<file path="config.mk">
export PLATFORM = ihp-sg13g2
export DESIGN_NAME = serial_framer
export DESIGN_NICKNAME = d
export VERILOG_FILES = /design/src/rtl/serial_framer_pkg.sv /design/src/rtl/serial_framer_handshake.sv /design/src/rtl/serial_framer.sv
export SDC_FILE = /design/constraint.sdc
export NUM_CORES = 1
export LEC_CHECK = 0
export BUFFER_PORTS_ARGS = -buffer_cell sg13g2_buf_2
export CAP_MARGIN = 20
export CORE_UTILIZATION = 35
export CTS_CLUSTER_DIAMETER = 30
export DETAILED_ROUTE_END_ITERATION = 16
export GPL_TIMING_DRIVEN = 0
export PLACE_DENSITY = 0.51
export SETUP_SLACK_MARGIN = 0.2
export SKIP_CTS_REPAIR_TIMING = 1
export SYNTH_ARGS = -nofsm -noshare
export SYNTH_HDL_FRONTEND = slang
export SYNTH_SLANG_ARGS = --single-unit
</file>
<file path="constraint.sdc">
create_clock -name clk -period 2.8 [get_ports clk]
set_input_delay 0.28 -clock clk [delete_from_list [all_inputs] [get_ports clk]]
set_output_delay 0.28 -clock clk [all_outputs]
set_load 0.1 [all_outputs]
</file>
<file path="src/rtl/serial_framer_pkg.sv">
// Shared types and line-level constants for the serial framer.
package definitions;

    // Frame sequencing states, in transmit order.
    typedef enum logic [2:0] {
        IDLE,
        START,
        DATA,
        PARITY,
        STOP,
        GAP
    } framer_state_t;

    // Serial line levels.
    localparam logic LINE_IDLE = 1'b0;
    localparam logic START_BIT = 1'b1;
    localparam logic STOP_BIT  = 1'b0;

endpackage

</file>
<file path="src/rtl/serial_framer_handshake.sv">
// Two-phase (toggle) handshake sink: owns the ack register and
// reports a pending request whenever req and ack disagree.
module tp_handshake_rx (
    input  logic clk,
    input  logic rst,
    input  logic req,
    input  logic accept,
    output logic ack,
    output logic pending
);

    // Toggle ack once for every accepted request.
    always_ff @(posedge clk) begin
        if (rst) begin
            ack <= 1'b0;
        end else if (accept) begin
            ack <= ~ack;
        end
    end

    assign pending = req ^ ack;

endmodule

</file>
<file path="src/rtl/serial_framer.sv">
// Serial framer: start bit, MSB-first payload, even parity, stop bit,
// then a programmable idle gap. One word per two-phase handshake.
module serial_framer
    import definitions::*;
#(
    parameter int DATA_W     = 8,
    parameter int GAP_CYCLES = 2
) (
    input  logic              clk,
    input  logic              rst,
    input  logic              req,
    input  logic [DATA_W-1:0] data,
    output logic              ack,
    output logic              dout,
    output logic              busy
);

    localparam int CNT_W = $clog2(DATA_W);
    localparam int GAP_W = (GAP_CYCLES > 2) ? $clog2(GAP_CYCLES) : 1;

    localparam logic [CNT_W-1:0] BIT_LAST = CNT_W'(DATA_W - 1);
    localparam logic [GAP_W-1:0] GAP_LOAD = GAP_W'((GAP_CYCLES > 0) ? GAP_CYCLES - 1 : 0);

    framer_state_t     state;
    framer_state_t     state_n;
    logic [DATA_W-1:0] shreg;
    logic [DATA_W-1:0] shreg_n;
    logic [CNT_W-1:0]  bit_cnt;
    logic [CNT_W-1:0]  bit_cnt_n;
    logic [GAP_W-1:0]  gap_cnt;
    logic [GAP_W-1:0]  gap_cnt_n;
    logic              par;
    logic              par_n;
    logic              dout_n;
    logic              accept;
    logic              pending;

    tp_handshake_rx u_hs (
        .clk     (clk),
        .rst     (rst),
        .req     (req),
        .accept  (accept),
        .ack     (ack),
        .pending (pending)
    );

    // State register.
    always_ff @(posedge clk) begin
        if (rst) begin
            state <= IDLE;
        end else begin
            state <= state_n;
        end
    end

    // Next-state and next-line-value decode. dout is registered, so the
    // level computed here appears on the line one edge later; this makes
    // the start bit visible right after the capture edge.
    always_comb begin
        state_n   = state;
        shreg_n   = shreg;
        bit_cnt_n = bit_cnt;
        gap_cnt_n = gap_cnt;
        par_n     = par;
        dout_n    = LINE_IDLE;
        accept    = 1'b0;
        case (state)
            IDLE: begin
                if (pending) begin
                    accept    = 1'b1;
                    shreg_n   = data;
                    // Parity is latched with the word so later changes
                    // on data cannot corrupt the frame.
                    par_n     = ^data;
                    bit_cnt_n = '0;
                    dout_n    = START_BIT;
                    state_n   = START;
                end
            end
            START: begin
                dout_n    = shreg[DATA_W-1];
                shreg_n   = {shreg[DATA_W-2:0], 1'b0};
                bit_cnt_n = '0;
                state_n   = DATA;
            end
            DATA: begin
                if (bit_cnt == BIT_LAST) begin
                    dout_n  = par;
                    state_n = PARITY;
                end else begin
                    dout_n    = shreg[DATA_W-1];
                    shreg_n   = {shreg[DATA_W-2:0], 1'b0};
                    bit_cnt_n = bit_cnt + 1'b1;
                end
            end
            PARITY: begin
                dout_n  = STOP_BIT;
                state_n = STOP;
            end
            STOP: begin
                dout_n = LINE_IDLE;
                if (GAP_CYCLES > 0) begin
                    gap_cnt_n = GAP_LOAD;
                    state_n   = GAP;
                end else begin
                    state_n = IDLE;
                end
            end
            GAP: begin
                dout_n = LINE_IDLE;
                if (gap_cnt == '0) begin
                    state_n = IDLE;
                end else begin
                    gap_cnt_n = gap_cnt - 1'b1;
                end
            end
            default: begin
                state_n = IDLE;
            end
        endcase
    end

    // Datapath and line registers; reset abandons any partial frame.
    always_ff @(posedge clk) begin
        if (rst) begin
            shreg   <= '0;
            bit_cnt <= '0;
            gap_cnt <= '0;
            par     <= 1'b0;
            dout    <= LINE_IDLE;
        end else begin
            shreg   <= shreg_n;
            bit_cnt <= bit_cnt_n;
            gap_cnt <= gap_cnt_n;
            par     <= par_n;
            dout    <= dout_n;
        end
    end

    assign busy = (state != IDLE);

endmodule

</file>
==> impl_metrics.ini <==
[timing]
worst_slack_ps = 1361
finalCritPeriodShare = 0.5140
worstMarginPinSlew_ps = 351.3
hold_viol = 0
final.setup.tns_ps = 0
drv_fanout = 0
skew_ps = 3.719
rsz0062_at_grt = no
relSlewSlack = 0.8599
setup_viol = 0
fmax_mhz = 694.9
finalCriticalPeriod_ps = 1439
slew_violations = 0

[die]
tap_cells = 0
fp.dieW_um = 110.9
io_pins = 14
die_h_um = 110.9
rows = 19
start_util = 0.3728
die_area_um2 = 12300
core_area_um2 = 5412

[power_and_ir_drop]
cellPowerDensity_nw_per_um2 = 345.6
ir_worst_vdd_mv = 1.946
leakage_uw = 0.1952

[layout]
nets = 181
mostFrequentLayoutCells = 18 x dfrbpq_1, 18 x tiehi, 16 x a21oi_1, 15 x buf_2, 14 x o21ai_1
fill_cells = 357
drive_above_1_share = 0.1588
num_antenna_cells = 0
syn_to_final_growth_pct = 18.61

[setup_path]
arrival_ps = 1490
critPathCaptureType = flip-flop
cp-start-kind = flip-flop
critPathRequiredTime_ps = 2860
cp_max_fo = 8
crit_type = reg2reg

[synth]
synth_area_leaders = dfrbpq_1 44%, a21oi_1 7.2%, xnor2_1 6.5%, o21ai_1 6.3%, and4_1 5.0%
syn_inst = 126
synth_flop_cell = dfrbpq_1
synth_warnings = 1
synth_cell_types = 26
synth_top_area_frac = 0.4371
syn_avg_cell_area_um2 = 16.01
yosys.area.top_type = dfrbpq_1
synth_seq_cells = 18
syn_area_um2 = 2018
ys_seq_area_frac = 0.4371

[global_route]
track_usage = 0.04453
grt_first_pass_wirelength_um = 5896
grt_pass1_vias = 972
grt.overflow.total = 0
antenna_found_initial = 0
grt_max_degree = 9

[job]
maxCapViolCount = 0

[routing]
ant_nets = 0
vias_per_cell = 5.818
dr.pass1.iters = 4
drc_errors = 0
vias = 989
drt_iter0_drc = 35
wirelength_um = 3665
drt-wirelength-per-cell_um = 21.56

[clock_tree]
cts_htree_levels = 2
clk_pin_slew_ps = 40
clock_latency_ps = 180
clock_tree.buffer_depth = 2
cts_root_buf = buf_4
cts_tree = built
cts_buffers = 5
clock-sinks = 18

[placement]
gp_congestion = 0.5133
dpl.hpwl_um = 2848
pre_cts_ws_ps = 1356
portBuffers = 13

[run_status]
status = finished, final reports clean

[min_path]
hp-class = in2reg
-- through the flow --
step	power, µW	utilization	cell area (µm²)	hold slack, ps	std cells
finish	827.0	0.4422	2393	282.8	170
global route	873.2	0.4422	2393	280.5	170
CTS	834.4	0.4422	2393	275.9	170
detailed placement	704.3	0.4268	2310	284.7	163
global placement	698.7	0.4174	2259	281.8	156
floorplan	643.1	-	2141	268.8	143
-- flip-flops by register name (all words and copies together), names as in the netlist --
| name | cells |
|---|---|
| bit_cnt | 3 |
| dout | 1 |
| gap_cnt | 1 |
| par | 1 |
| shreg | 8 |
| state | 3 |
| u_hs.ack | 1 |
-- routing by layer --
metal / global-route usage / share of wire / routed length (µm)
Metal5: 0 / 0 / 0
Metal4: 0 / 0.013 / 47
Metal3: 0.07101 / 0.45 / 1633
Metal2: 0.1123 / 0.54 / 1984
-- logic make-up (layout without fill, tap and decap cells) --
kind of cell	after synthesis	after routing	synth area share
buffers and inverters	13	40	0.07734
flip-flops	18	18	0.4371
other	1	18	0.003597
AND/OR/NAND/NOR	48	48	0.2347
AO/OA/AOI/OAI	35	35	0.1682
XOR/XNOR	11	11	0.07914
-- critical path, stage by stage, from the launching register on --
cell	delay, ps
dfrbpq_1	220
buf_8	90
buf_1	170
nor2_2	100
a21oi_2	180
buf_8	130
buf_1	170
nand4_1	150
a21oi_1	90
-- layout make-up --
cell class                 instances  area [µm²]  area share
multi-input combinational         94       972.5      0.4064
sequential                        18       881.8      0.3685
timing repair buffer              20       168.7     0.07051
tie                               18       130.6     0.05459
buffer                             8       127.0     0.05307
clock buffer                       5       72.58     0.03033
inverter                           5       29.03     0.01213
clock inverter                     2       10.89    0.004549
-- synth_stat cells, types with 2 or more instances --
master    number
a21o_1         3
a21oi_1       16
nor3_1        10
and2_1         3
buf_2          2
o21ai_1       14
inv_1          4
and4_1         7
buf_1          2
dfrbpq_1      18
and3_1         2
buf_8          4
xnor2_1        9
nand2b_1       4
nor2_1         4
xor2_1         2
nand3_1       11
nand2_1        3
-- power by group --
| part | switching, µW | total [µW] | internal [µW] |
|---|---|---|---|
| Clock | 60.2 | 128 | 67.7 |
| Sequential | 19.9 | 438 | 418 |
| Combinational | 152 | 261 | 109 |
| Total | 232 | 827 | 594 |
-- worst paths after layout --
path	cells past startpoint	start	slack [ps]	endpoint
worst max-delay path	8	state[1]$_SDFFE_PP0P_	1360	shreg[0]$_SDFFE_PP0P_
worst min-delay path	2	rst	280	shreg[3]$_SDFFE_PP0P_
worst max register to register	8	state[1]$_SDFFE_PP0P_	1360	shreg[0]$_SDFFE_PP0P_
worst min register to register	2	shreg[1]$_SDFFE_PP0P_	290	shreg[1]$_SDFFE_PP0P_
Note: power is estimated with default switching activity, not from simulation.
